`config.mk`:
```
export PLATFORM = asap7
export DESIGN_NAME = hazard_unit_flat
export DESIGN_NICKNAME = d
export VERILOG_FILES = /design/src/rtl/hazard_unit_if.sv /design/src/rtl/hazard_unit.sv /design/src/flat_wrapper.sv
export SDC_FILE = /design/constraint.sdc
export NUM_CORES = 1
export LEC_CHECK = 0
export BUFFER_PORTS_ARGS = -buffer_cell BUFx4_ASAP7_75t_R
export CORE_ASPECT_RATIO = 1.4
export CORE_MARGIN = 1
export CORE_UTILIZATION = 52
export CORNER = BC
export CTS_CLUSTER_SIZE = 24
export DETAILED_ROUTE_END_ITERATION = 8
export GPL_ROUTABILITY_DRIVEN = 1
export PLACE_DENSITY = 0.82
export SYNTH_ARGS = -nofsm -noshare
export SYNTH_HDL_FRONTEND = slang
export SYNTH_SLANG_ARGS = --single-unit
```
`constraint.sdc`:
```
# times in ps, capacitances in fF
create_clock -name clk -period 247 [get_ports clk]
set_input_delay 37.05 -clock clk [delete_from_list [all_inputs] [get_ports clk]]
set_output_delay 37.05 -clock clk [all_outputs]
set_load 2 [all_outputs]
```
`src/rtl/hazard_unit_if.sv`:
```
// Signal bundle between the pipeline datapath (master) and the hazard unit (slave).
// It carries the register-field compares, the forwarding/stall/flush controls and the debug event counters.
interface hazard_unit_if #(
   parameter int CNT_W = 16
);
   logic [4:0]       Rs1E;
   logic [4:0]       Rs2E;
   logic [4:0]       Rs1D;
   logic [4:0]       Rs2D;
   logic [4:0]       RdE;
   logic [4:0]       destReg_m;
   logic [4:0]       destReg_w;
   logic             memoryRead_e;
   logic             RegWriteM;
   logic             RegWriteW;
   logic             zero_hazard;
   logic             jump_hazard;
   logic [1:0]       ForwardAE;
   logic [1:0]       ForwardBE;
   logic             stall;
   logic             Flush;
   logic [CNT_W-1:0] stall_cnt;
   logic [CNT_W-1:0] flush_cnt;

   modport master (
      output Rs1E, Rs2E, Rs1D, Rs2D, RdE, destReg_m, destReg_w,
      output memoryRead_e, RegWriteM, RegWriteW, zero_hazard, jump_hazard,
      input  ForwardAE, ForwardBE, stall, Flush, stall_cnt, flush_cnt
   );

   modport slave (
      input  Rs1E, Rs2E, Rs1D, Rs2D, RdE, destReg_m, destReg_w,
      input  memoryRead_e, RegWriteM, RegWriteW, zero_hazard, jump_hazard,
      output ForwardAE, ForwardBE, stall, Flush, stall_cnt, flush_cnt
   );
endinterface

```
`src/rtl/hazard_unit.sv`:
```
// Hazard resolution for the 5-stage pipeline: combinational forwarding, load-use stall and flush,
// plus two saturating event counters for performance debug.
module hazard_unit #(
   parameter int CNT_W = 16
) (
   input  logic          clk,
   input  logic          rst_n,
   hazard_unit_if.slave  hz
);

   localparam logic [1:0] FWD_RF  = 2'b00;
   localparam logic [1:0] FWD_WB  = 2'b01;
   localparam logic [1:0] FWD_MEM = 2'b10;

   logic             stall;
   logic             flush;
   logic [1:0]       fwd_a;
   logic [1:0]       fwd_b;
   logic [CNT_W-1:0] stall_count;
   logic [CNT_W-1:0] flush_count;

   // Memory beats Writeback because it holds the younger result; x0 is hardwired and never forwards.
   function automatic logic [1:0] fwd_sel(
      input logic [4:0] rs,
      input logic       we_m,
      input logic [4:0] rd_m,
      input logic       we_w,
      input logic [4:0] rd_w
   );
      logic [1:0] sel;
      sel = FWD_RF;
      if (we_m && (rd_m != 5'd0) && (rd_m == rs)) begin
         sel = FWD_MEM;
      end else if (we_w && (rd_w != 5'd0) && (rd_w == rs)) begin
         sel = FWD_WB;
      end
      return sel;
   endfunction

   function automatic logic [CNT_W-1:0] sat_inc(input logic [CNT_W-1:0] v);
      return (&v) ? v : v + CNT_W'(1);
   endfunction

   always_comb begin
      fwd_a = fwd_sel(hz.Rs1E, hz.RegWriteM, hz.destReg_m, hz.RegWriteW, hz.destReg_w);
      fwd_b = fwd_sel(hz.Rs2E, hz.RegWriteM, hz.destReg_m, hz.RegWriteW, hz.destReg_w);
   end

   // Stall and flush are deliberately left unmasked; the pipeline registers resolve priority.
   always_comb begin
      stall = hz.memoryRead_e && (hz.RdE != 5'd0) &&
              ((hz.RdE == hz.Rs1D) || (hz.RdE == hz.Rs2D));
      flush = hz.zero_hazard || hz.jump_hazard;
   end

   always_ff @(posedge clk) begin
      if (!rst_n) begin
         stall_count <= '0;
         flush_count <= '0;
      end else begin
         if (stall) stall_count <= sat_inc(stall_count);
         if (flush) flush_count <= sat_inc(flush_count);
      end
   end

   assign hz.ForwardAE = fwd_a;
   assign hz.ForwardBE = fwd_b;
   assign hz.stall     = stall;
   assign hz.Flush     = flush;
   assign hz.stall_cnt = stall_count;
   assign hz.flush_cnt = flush_count;

endmodule

```
`src/flat_wrapper.sv`:
```
// flat-port wrapper written by rule: the top's interface ports become plain ports
module hazard_unit_flat 
#(
   parameter int CNT_W = 16
)
  (clk, rst_n, hz_Rs1E, hz_Rs2E, hz_Rs1D, hz_Rs2D, hz_RdE, hz_destReg_m, hz_destReg_w, hz_memoryRead_e, hz_RegWriteM, hz_RegWriteW, hz_zero_hazard, hz_jump_hazard, hz_ForwardAE, hz_ForwardBE, hz_stall, hz_Flush, hz_stall_cnt, hz_flush_cnt);
  hazard_unit_if #(.CNT_W(CNT_W)) hz_i ();
  input  logic clk;
  input  logic rst_n;
  input wire logic [$bits(hz_i.Rs1E)-1:0] hz_Rs1E;
  input wire logic [$bits(hz_i.Rs2E)-1:0] hz_Rs2E;
  input wire logic [$bits(hz_i.Rs1D)-1:0] hz_Rs1D;
  input wire logic [$bits(hz_i.Rs2D)-1:0] hz_Rs2D;
  input wire logic [$bits(hz_i.RdE)-1:0] hz_RdE;
  input wire logic [$bits(hz_i.destReg_m)-1:0] hz_destReg_m;
  input wire logic [$bits(hz_i.destReg_w)-1:0] hz_destReg_w;
  input wire logic [$bits(hz_i.memoryRead_e)-1:0] hz_memoryRead_e;
  input wire logic [$bits(hz_i.RegWriteM)-1:0] hz_RegWriteM;
  input wire logic [$bits(hz_i.RegWriteW)-1:0] hz_RegWriteW;
  input wire logic [$bits(hz_i.zero_hazard)-1:0] hz_zero_hazard;
  input wire logic [$bits(hz_i.jump_hazard)-1:0] hz_jump_hazard;
  output wire logic [$bits(hz_i.ForwardAE)-1:0] hz_ForwardAE;
  output wire logic [$bits(hz_i.ForwardBE)-1:0] hz_ForwardBE;
  output wire logic [$bits(hz_i.stall)-1:0] hz_stall;
  output wire logic [$bits(hz_i.Flush)-1:0] hz_Flush;
  output wire logic [$bits(hz_i.stall_cnt)-1:0] hz_stall_cnt;
  output wire logic [$bits(hz_i.flush_cnt)-1:0] hz_flush_cnt;
  assign hz_i.Rs1E = hz_Rs1E;
  assign hz_i.Rs2E = hz_Rs2E;
  assign hz_i.Rs1D = hz_Rs1D;
  assign hz_i.Rs2D = hz_Rs2D;
  assign hz_i.RdE = hz_RdE;
  assign hz_i.destReg_m = hz_destReg_m;
  assign hz_i.destReg_w = hz_destReg_w;
  assign hz_i.memoryRead_e = hz_memoryRead_e;
  assign hz_i.RegWriteM = hz_RegWriteM;
  assign hz_i.RegWriteW = hz_RegWriteW;
  assign hz_i.zero_hazard = hz_zero_hazard;
  assign hz_i.jump_hazard = hz_jump_hazard;
  assign hz_ForwardAE = hz_i.ForwardAE;
  assign hz_ForwardBE = hz_i.ForwardBE;
  assign hz_stall = hz_i.stall;
  assign hz_Flush = hz_i.Flush;
  assign hz_stall_cnt = hz_i.stall_cnt;
  assign hz_flush_cnt = hz_i.flush_cnt;
  hazard_unit #(.CNT_W(CNT_W)) u_core (.clk(clk), .rst_n(rst_n), .hz(hz_i));
endmodule
```
* Word level (Yosys, flattened, before mapping)
Cells that the tools add are included.
Operators by class: reductions and logical operators 17, multiplexer cells 4, shift operators 0, bitwise operators 2, multiply operators 0, div/mod/pow operators 0, magnitude comparators 0, add/sub/neg operators 2, equality and inequality tests 6
Operator list (number):
- adder 16 x 1 -> 16 bit (second input constant) | 2
- AND reduction 16 bit | 2
- equality test 5 bit | 6
- nonzero test 5 bit | 3
- logical AND 1 bit | 8
- two-way mux 2 bit | 2
- AND reduction 2 bit | 2
- logical OR 1 bit | 2
- two-way mux 1 bit | 2
- NOT 1 bit | 2
Word-level totals: output and inout port bits 38, memory bits (read-only) 0, word-level logic and storage cells 33, bits in registers 32, memories kept 0, latch bits 0, RAM bits 0, input port bits 42

* Logic depth before layout (Yosys ltp)
Gate-level depths: netlist of run 1.
word-level depth 5, gate-level depth with buffers 7, gate-level depth less buffers 5

* Worst setup path before layout of run 1
Ideal clock, no wire load.
kind flip-flop to flip-flop, start reg u_core.flush_count[0] (netlist: u_core.hz.flush_cnt[0]), end reg u_core.flush_count[14] (netlist: u_core.hz.flush_cnt[14]), required time 231.8 ps, period minus slack after synthesis 208.7 ps, path slack 38.3 ps, data arrival time 193.5 ps, stages on the path, launching flop included 7, setup time 15.2 ps, cell sequence DFFHQNx1 -> OR4x1 -> BUFx3 -> OR3x1 -> OR4x2 -> OAI21x1 -> AND3x2
Between the ends: word-level cells in the longest chain between the ends 3, elaborated cells on any way between the ends 4, classes of those cells add/sub (1); bitwise (1); reduce/logical (2)
Ends and longest elaborated chain:
- start: declaration | line hazard_unit.sv:20 | logic [CNT_W-1:0] flush_count;
- start signal: assignment | line hazard_unit.sv:62 | if (flush) flush_count <= sat_inc(flush_count);
- branches (longest 3 deep; another with adder 16 x 1 -> 16 bit)
Several ways; the timed one is not identified. A chain may end at the register's enable or synchronous reset.

* Worst setup path in the final report of run 1
start reg u_core.stall_count[1] (netlist: u_core.hz.stall_cnt[1]), end reg u_core.stall_count[11] (netlist: u_core.hz.stall_cnt[11])
Between the ends: word-level cells in the longest chain between the ends 3, elaborated cells on any way between the ends 4, classes of those cells add/sub (1); bitwise (1); reduce/logical (2)
Ends and longest elaborated chain:
- start: declaration | line hazard_unit.sv:19 | logic [CNT_W-1:0] stall_count;
- start signal: assignment | line hazard_unit.sv:61 | if (stall) stall_count <= sat_inc(stall_count);
- branches (longest 3 deep; another with adder 16 x 1 -> 16 bit)
Several ways; the timed one is not identified.

==> results of run 1 <==
-- sequential cells by signal (all words and copies together) (netlist names) --
name,cells
u_core.hz.stall_cnt,16
u_core.hz.flush_cnt,16
-- power groups by stage --
| stage | sequential [W] | clock (W) | combinational [W] |
|---|---|---|---|
| floorplan | 0.000206 | 0 | 0.0000562 |
| global placement | 0.000206 | 0 | 0.0000926 |
| detailed placement | 0.000206 | 0 | 0.0000935 |
| CTS | 0.000198 | 0.000118 | 0.0000936 |
| global route | 0.000199 | 0.000125 | 0.0000964 |
| finish | 0.000198 | 0.000117 | 0.0000932 |
-- worst min path at each step --
stage / startpoint / endpoint / cells past startpoint
floorplan: u_core.hz.stall_cnt[9]$_SDFFE_PN0P_ / u_core.hz.stall_cnt[9]$_SDFFE_PN0P_ / 1
global placement: u_core.hz.stall_cnt[9]$_SDFFE_PN0P_ / u_core.hz.stall_cnt[9]$_SDFFE_PN0P_ / 1
detailed placement: u_core.hz.stall_cnt[9]$_SDFFE_PN0P_ / u_core.hz.stall_cnt[9]$_SDFFE_PN0P_ / 1
CTS: rst_n / u_core.hz.flush_cnt[7]$_SDFFE_PN0P_ / 2
global route: rst_n / u_core.hz.flush_cnt[7]$_SDFFE_PN0P_ / 2
finish: rst_n / u_core.hz.flush_cnt[7]$_SDFFE_PN0P_ / 2
-- worst max-delay path: stages (launching register included) --
cell and delay (ps):
DFFHQNx1 45, OR5x2 45, OR4x1 48, AND5x2 40, NAND3x2 15, AND3x2 21
-- stage by stage --
step | utilization [%] | power, W | setup slack [ps] | hold WS, ps | std cells
floorplan | - | 0.000262 | 38.3 | 37.0 | 255
global placement | 71.0 | 0.000299 | 27.8 | 38.1 | 394
detailed placement | 71.0 | 0.000300 | 23.4 | 39.0 | 394
CTS | 72.2 | 0.000410 | 25.7 | 30.0 | 402
global route | 72.2 | 0.000420 | 18.9 | 29.0 | 402
finish | 72.2 | 0.000409 | 23.7 | 31.0 | 402
-- metal layers --
layer	global-route usage [%]	share of wire, %	vias up
M5	3.01	3.5	0
M3	19.3	52	152
M6	0	0	0
M7	0	0	-
M2	15.0	33	1287
M4	4.88	12	28
M1	-	-	1040
-- cell type report --
cell class | instances | area [µm²]
inverter | 41 | 1.79
multi-input combinational | 173 | 20.0
clock buffer | 7 | 0.598
sequential | 32 | 9.33
fill | 331 | 16.2
timing repair buffer | 82 | 8.33
tap | 66 | 1.92
clock inverter | 1 | 0.0729
-- kinds of logic (layout without fill, tap and decap cells) --
kind of cell           after synthesis  in the layout  share of synthesized area, %
buffers and inverters               50            131                          8.01
flip-flops                          32             32                          29.3
XOR/XNOR                            31             31                          15.7
AND/OR/NAND/NOR                     95             95                          30.5
AO/OA/AOI/OAI                       47             47                          16.5
-- layout by cell type (no fill, tap or decap), types with 5 or more instances in the layout --
cell,netlist,layout
DFFHQNx1,32,32
OAI21x1,5,5
NOR2x1,7,7
INVx1,41,41
BUFx4,0,79
OA21x2,11,11
AND5x1,6,6
AND2x2,5,5
OR3x1,10,10
XOR2x2,10,10
AND3x1,22,22
XNOR2x2,20,20
NAND2x1,12,12
OA211x2,7,7
OR4x1,7,7
AO21x1,15,15
BUFx2,6,5
==> parameters.txt, run 1 <==
Parameter                              Value

Run status
  Outcome    complete, no violations

Timing
  Worst Tran Pin Value    about 60 ps
  RSZ-0062 raised after global routing    no
  Relative max-transition margin    around 80%
  Fmax achieved    between 4 and 5 GHz
  Final critical-path required period    between 200 and 250 ps
  Period utilization    90.4%
  Worst-case clock skew    ~3.2 ps
  Count of final hold-check violations    0
  Fin Setup TNS    0 ps
  Final count of pins violating max slew    0
  Final setup violation count    0

Setup path
  Launch instance of the worst register-to-register path    u_core.hz.stall_cnt[1]$_SDFFE_PN0P_
  Critical Path End Type    flop
  WS Path Type    reg -> reg
  Worst r2r path cells    5
  Arrival time at the worst endpoint    254 ps
  Worst setup path endpoint    u_core.hz.stall_cnt[11]$_SDFFE_PN0P_
  Kind of start point of the critical path    flop
  Setup slack of the worst register-to-register path    roughly 24 ps
  Largest driver fanout on the critical path    11
  CP Launch Point    u_core.hz.stall_cnt[1]$_SDFFE_PN0P_
  Critical R2R Capture    u_core.hz.stall_cnt[11]$_SDFFE_PN0P_
  CP required    approximately 280 ps

Global route
  Vias in the first global route    2,571
  First-pass GRT wire length    ~1100 µm
  Overall fraction of global-route tracks in use    8.68%
  Pin count of the biggest net entering global routing    32
  Total global routing overflow    0

Clocking
  Post-CTS setup buffer count    0
  Count of hold buffers inserted by post-cts repair    0
  Maximum buffer depth of the clock tree    2
  Clock-pin slew reported for the worst setup and hold paths after clock tree synthesis    around 23 ps
  Clk Tree Root Cell    BUFx2
  Post_cts resized    0
  TritonCTS clock tree    done
  Clk Latency, worst-skew pair    ~37 ps
  Number of buffers created by CTS    5
  Num Clock Sinks    32
  Number of levels in the clock H-tree    2

Power and ir drop
  Power per standard cell area    9730 mW/mm²
  Internal power component    between 0.0003 and 0.0004 W
  Clock share of power    between 20% and 30%
  Switching power    between 0.0001 and 0.00015 W
  Worst ir drop on vdd    ~0.0034 V
  Combinational share of power    between 20% and 30%
  Switching share of total power    between 20 and 30%
  Part of the total power dissipated in sequential elements    between 40% and 50%
  Static Leakage    between 20 and 30 nW

Layout
  Final Instance Area    approximately 42 µm²
  Diodes inserted    0
  Final net count    377
  Area Growth Syn to Fin    31.9%
  Share of layout cells above drive strength 1    47.9%

Synth
  Mapped Avg Cell Area    around 0.12 µm²
  Synthesis-stage register bit count    32
  Post-synth top area cell    DFFHQNx1
  Sequential fraction of the synthesis area    just under 30%
  Post-synth top cells    INVx1 (41), DFFHQNx1 (32), AND3x1 (22)
  Synth Net Count    297
  Yosys synthesis warning count    1
  Async set or reset register ratio after synthesis    0%
  Synth top area share    about 29%
  Total standard cell area after synthesis    between 30 and 40 µm²
  Ys flop type    DFFHQNx1
  Number of distinct library cell variants in the gate-level netlist after synthesis    37
  Dominant cell by count in the synthesized netlist    INVx1
  Cell types occupying the most area after synthesis    DFFHQNx1 (29%), XNOR2x2 (10%), AND3x1 (6.0%), INVx1 (5.6%), XOR2x2 (5.0%)
  Count of mapped cells out of synthesis    between 200 and 300

Routing
  Detailed Routing Iterations Pass 1    3
  Initial DRC count    29
  Antenna Violating Nets Remaining    0
  Post-DR vias/cell    6.24
  Total vias in the final route    between 2k and 3k
  Total routed wirelength    around 660 µm
  M2 WL    between 200 and 250 µm
  Count of unresolved DRC violations after routing    0
  M3 WL post-DR    340 µm
  M4 routed wirelength    around 77 µm
  Routed len/inst    1.63 µm

Run
  Max cap viols    0

Floorplanning
  Area of the placeable core    58.2 µm²
  Floorplan row count    33
  Die Outline Area    a little under 100 µm²
  Die span in x    8.61 µm
  Starting Density    between 50% and 60%
  Height of the die    approximately 11 µm
  Count of boundary I/O pins    80

Placed design
  Global placer's final weighted congestion    between 0.5 and 0.6
  Port Buf Inserts    79
  Placed standard-cell area    approximately 41 µm²
  HPWL after detailed placement    approximately 550 µm

Worst hold path
  Hold Path Class    in -> reg
Note: power is estimated with default switching activity, not from simulation.
==> inputs of run 2 (changes only) <==
Settings changed: REMOVE_ABC_BUFFERS set to 1.
==> run 2 against run 1 <==
  * Sequential power about the same
  * Clock skew fell by 0.20 ps
  * Sequential share of layout area shrank 0.13 points
  * Power increased by 9.8%
  * Critical path depth stayed put
  * Register-to-register slack improved by 3 ps
  * Global-route usage shrank 0.25 points
  * Cell area increased by 0.59%
  * Sequential cell count stayed put
  * Worst hold slack improved by 0.21 ps
  * First-iteration DRC count grew 3.4%
  * Worst setup slack better by 2.8 ps
==> parameters.txt, run 2 (same netlist as run 1, synthesis figures left out) <==
Parameter                              Value

Timing
  Final setup violation count    0
  Count of final hold-check violations    0
  Relative max-transition margin    between 80 and 90%
  Final count of pins violating max slew    0
  Fmax achieved    between 4 and 5 GHz
  Period utilization    just under 90%
  Worst Tran Pin Value    ~56 ps
  Fin Setup TNS    0 ps
  RSZ-0062 raised after global routing    no
  Worst-case clock skew    2.96 ps
  Final critical-path required period    roughly 220 ps
  Smallest hold slack    31.2 ps

Floorplanning
  Height of the die    between 10 and 15 µm
  Floorplan row count    33
  Die Outline Area    roughly 97 µm²
  Area of the placeable core    ~58 µm²
  Starting Density    between 50% and 60%
  Count of boundary I/O pins    80
  Die span in x    8.61 µm

Worst hold path
  Cell depth of the worst hold path    2
  Hold Path Class    in -> reg

Setup path
  WS Path Type    reg -> reg
  Kind of start point of the critical path    flop
  CP required    277 ps
  Largest driver fanout on the critical path    11
  Critical Path End Type    flop
  Arrival time at the worst endpoint    250 ps
  Worst r2r path cells    5

Power and ir drop
  Switching share of total power    22.9%
  Static Leakage    29.2 nW
  Combinational share of power    20.7%
  Power per standard cell area    10,600 mW/mm²
  Part of the total power dissipated in sequential elements    44.2%
  Internal power component    about 0.00035 W
  Switching power    around 0.0001 W
  Worst ir drop on vdd    between 0.002 and 0.003 V
  Power consumption    roughly 0.00045 W
  Clock share of power    between 30% and 40%

Routing
  Antenna Violating Nets Remaining    0
  Initial DRC count    30
  Total routed wirelength    630 µm
  Count of unresolved DRC violations after routing    0
  Detailed Routing Iterations Pass 1    3
  Total vias in the final route    2,468
  Post-DR vias/cell    around 6.2
  Routed len/inst    approximately 1.6 µm

Clocking
  Count of hold buffers inserted by post-cts repair    0
  Clock-pin slew reported for the worst setup and hold paths after clock tree synthesis    22 ps
  Num Clock Sinks    32
  Post_cts resized    0
  Post-CTS setup buffer count    0
  Number of levels in the clock H-tree    2
  Number of buffers created by CTS    5
  Clk Tree Root Cell    BUFx2
  TritonCTS clock tree    done
  Clk Latency, worst-skew pair    37 ps
  Maximum buffer depth of the clock tree    2

Placed design
  Global placer's final weighted congestion    roughly 0.57
  HPWL after detailed placement    about 540 µm
  Port Buf Inserts    just under 80

Global route
  Total global routing overflow    0
  First-pass GRT wire length    1070 µm
  Pin count of the biggest net entering global routing    32
  Vias in the first global route    approximately 2.5k
  Overall fraction of global-route tracks in use    approximately 8.4%

Layout
  Final net count    roughly 380
  Diodes inserted    0
  Final core utilization    between 70% and 80%
  Share of layout cells above drive strength 1    between 40% and 50%
  Leading cell type in the layout, fill and taps excluded    BUFx4
  Highest-count cells in the layout ignoring fill and taps    BUFx4 (79), INVx1 (41), DFFHQNx1 (32)
  Area Growth Syn to Fin    32.7%

Run
  Max cap viols    0

Run status
  Outcome    complete, no violations
==> run 2: final cells by class <==
| cell class | count | area, µm² |
|---|---|---|
| inverters | 41 | 1.79 |
| well taps | 66 | 1.92 |
| clock buffers | 8 | 0.948 |
| fillers | 320 | 16.0 |
| flip-flops and latches | 32 | 9.33 |
| multi-input cells | 173 | 20.0 |
| repair buffers | 81 | 8.30 |
==> run 2: power groups by stage <==
| stage | Sequential (W) | Combinational [W] | Clock [W] |
|---|---|---|---|
| 2_1_floorplan | 0.000206 | 0.0000516 | 0 |
| 3_3_place_gp | 0.000206 | 0.0000926 | 0 |
| 3_5_place_dp | 0.000206 | 0.0000932 | 0 |
| 4_1_cts | 0.000198 | 0.0000933 | 0.000159 |
| 5_1_grt | 0.000198 | 0.0000960 | 0.000165 |
| 6_report | 0.000198 | 0.0000928 | 0.000158 |
==> run 2: critical path, cell delays in order (launching register included) <==
cell      delay (ps)
DFFHQNx1          44
OR5x2             44
OR4x1             48
AND5x2            39
NAND3x2           15
AND3x2            22
==> run 2: through the flow <==
step / std cells / setup slack [ps] / area, µm²
finish: 401 / 26.5 / 42.3
CTS: 401 / 28.4 / 42.3
global route: 401 / 22.7 / 42.3
floorplan: 246 / 11.2 / 31.1
global placement: 393 / 29.2 / 41.3
detailed placement: 393 / 25.4 / 41.3
==> run 2: final timing paths <==
check	start	to	slack, ps
max reg2reg	u_core.hz.stall_cnt[1]$_SDFFE_PN0P_	u_core.hz.stall_cnt[11]$_SDFFE_PN0P_	27
min	rst_n	u_core.hz.flush_cnt[14]$_SDFFE_PN0P_	31
max	u_core.hz.stall_cnt[1]$_SDFFE_PN0P_	u_core.hz.stall_cnt[11]$_SDFFE_PN0P_	27
min reg2reg	u_core.hz.stall_cnt[9]$_SDFFE_PN0P_	u_core.hz.stall_cnt[9]$_SDFFE_PN0P_	40
==> run 2: routing by layer <==
metal  up-vias  routed length, µm  share of wire, %  track usage, %
M7           -                  0                 0               0
M2        1236                200                32            14.4
M3         163                315                50            17.7
M1        1038                  -                 -               -
M4          31                 91                14            5.92
M6           0                  0                 0               0
M5           0                 23               3.7            3.37
==> inputs of run 3 (changes only) <==
Settings changed: CORE_UTILIZATION 52 to 54, CTS_BUF_LIST set to BUFx8_ASAP7_75t_R, PLACE_DENSITY 0.82 to 0.84.
==> run 3 against run 2 <==
  * Count of clock-buffer cells in the layout is 2 lower
  * Critical path depth stayed put
  * Sequential share of layout area is 0.068 points lower
  * Critical path type unchanged
==> parameters.txt, run 3 (same netlist as run 1, synthesis figures left out) <==
Parameter                              Value

Layout
  Final Instance Area    around 42 µm²
  Area Growth Syn to Fin    33.1%
  Highest-count cells in the layout ignoring fill and taps    BUFx4 (79), INVx1 (41), DFFHQNx1 (32)
  Share of layout cells above drive strength 1    47.6%
  Final core utilization    roughly three quarters
  Leading cell type in the layout, fill and taps excluded    BUFx4
  Final net count    ~380
  Diodes inserted    0

Clocking
  Num Clock Sinks    32
  Clk Latency, worst-skew pair    36 ps
  Post_cts resized    0
  Number of buffers created by CTS    5
  Post-CTS setup buffer count    0
  Clock-pin slew reported for the worst setup and hold paths after clock tree synthesis    approximately 11 ps
  TritonCTS clock tree    done
  Clk Tree Root Cell    BUFx8
  Number of levels in the clock H-tree    2
  Maximum buffer depth of the clock tree    2
  Count of hold buffers inserted by post-cts repair    0

Timing
  Count of final hold-check violations    0
  Period utilization    approximately 89%
  RSZ-0062 raised after global routing    no
  Fin Setup TNS    0 ps
  Final count of pins violating max slew    0
  Worst-case clock skew    roughly 1.7 ps
  Final setup violation count    0
  Fmax achieved    approximately 4.6 GHz
  Relative max-transition margin    slightly above 80%
  Final critical-path required period    between 200 and 250 ps
  Smallest hold slack    between 30 and 40 ps
  Worst Tran Pin Value    53.8 ps

Placed design
  Global placer's final weighted congestion    about 0.52
  HPWL after detailed placement    532 µm
  Port Buf Inserts    79
  Placed standard-cell area    slightly above 40 µm²

Routing
  Count of unresolved DRC violations after routing    0
  M4 routed wirelength    about 80 µm
  M3 WL post-DR    around 330 µm
  Routed len/inst    around 1.6 µm
  Total vias in the final route    approximately 2.5k
  Initial DRC count    22
  Detailed Routing Iterations Pass 1    4
  Post-DR vias/cell    between 6 and 7
  M2 WL    ~200 µm
  Antenna Violating Nets Remaining    0
  Total routed wirelength    between 600 and 700 µm

Power and ir drop
  Power consumption    approximately 0.00048 W
  Switching power    about 0.00011 W
  Switching share of total power    a little under a quarter
  Power per standard cell area    around 11,000 mW/mm²
  Part of the total power dissipated in sequential elements    between 40% and 50%
  Combinational share of power    19.5%
  Worst ir drop on vdd    ~0.0038 V
  Static Leakage    between 20 and 30 nW
  Clock share of power    between 30% and 40%
  Internal power component    approximately 0.00037 W

Floorplanning
  Height of the die    roughly 11 µm
  Die span in x    8.49 µm
  Area of the placeable core    57.3 µm²
  Count of boundary I/O pins    80
  Starting Density    a little under three fifths
  Floorplan row count    33
  Die Outline Area    roughly 94 µm²

Setup path
  Worst path buffer plus inverter count    0
  Largest driver fanout on the critical path    8
  Critical Path End Type    flop
  Cells along the critical path    OR4x1 > OR3x1 > OR4x2 > OR3x1 > AND3x2
  CP required    about 280 ps
  Arrival time at the worst endpoint    roughly 250 ps
  Setup slack of the worst register-to-register path    27 ps
  Kind of start point of the critical path    flop
  WS Path Type    reg -> reg
  CP max stage cell    DFFHQNx1
  Top cell by count, worst path    OR3x1
  CP top delay family    simple AND/OR/NAND/NOR gates
  Critical path's largest stage delay    between 40 and 50 ps

Global route
  Total global routing overflow    0
  Pin count of the biggest net entering global routing    32
  First-pass GRT wire length    between 1000 and 1500 µm
  Vias in the first global route    approximately 2.6k
  Overall fraction of global-route tracks in use    ~8.9%

Run
  Max cap viols    0

Worst hold path
  Hold Path Class    in -> reg

Run status
  Outcome    complete, no violations
run 3: cell count changes in the layout (fill, tap and decap cells not counted):
cell    before  now
BUFx8        0    6
BUFx2        5    0
BUFx12       2    0
INVx2        0    2
BUFx3        1    0
BUFx4f       1    0
run 3: worst register-to-register path: cells and delay by family, from the launching register on:
| family | cells | stage delay (ps) |
|---|---|---|
| flops | 1 | 49 |
| simple gates | 5 | 167 |
run 3: final timing paths:
kind                                       startpoint                                    to  depth (start not counted)
hold reg to reg   u_core.hz.stall_cnt[9]$_SDFFE_PN0P_   u_core.hz.stall_cnt[9]$_SDFFE_PN0P_                          1
setup reg to reg  u_core.hz.flush_cnt[0]$_SDFFE_PN0P_  u_core.hz.flush_cnt[14]$_SDFFE_PN0P_                          5
hold / removal                                  rst_n  u_core.hz.flush_cnt[10]$_SDFFE_PN0P_                          2
setup / recovery  u_core.hz.flush_cnt[0]$_SDFFE_PN0P_  u_core.hz.flush_cnt[14]$_SDFFE_PN0P_                          5
run 3: power groups by stage:
stage | Sequential [W] | Combinational [W] | Clock, W
finish | 0.000201 | 0.0000927 | 0.000183
global route | 0.000201 | 0.0000960 | 0.000191
global placement | 0.000206 | 0.0000925 | 0
floorplan | 0.000206 | 0.0000516 | 0
detailed placement | 0.000206 | 0.0000932 | 0
CTS | 0.000201 | 0.0000934 | 0.000184
run 3: cell type report:
| class | instances | area, µm² |
|---|---|---|
| flip-flops and latches | 32 | 9.33 |
| fillers | 297 | 14.9 |
| clock buffers | 6 | 1.05 |
| repair buffers | 80 | 8.21 |
| clock inverters | 2 | 0.117 |
| inverters | 41 | 1.79 |
| well taps | 66 | 1.92 |
| multi-input cells | 173 | 20.0 |
run 3: stage by stage:
| step | instances | setup WS, ps |
|---|---|---|
| after floorplan | 246 | 11.2 |
| after global placement | 392 | 26.7 |
| after detailed placement | 392 | 25.5 |
| after CTS | 400 | 28.4 |
| after global routing | 400 | 22.3 |
| final | 400 | 27.4 |
run 3: layer usage:
metal  global-route usage [%]  share of wire [%]  up-vias
M1                          -                  -     1036
M2                       15.4                 31     1244
M3                       19.1                 52      147
M4                       5.82                 13       31
M5                       3.12                3.8        0
M6                          0                  0        0
M7                          0                  0        -
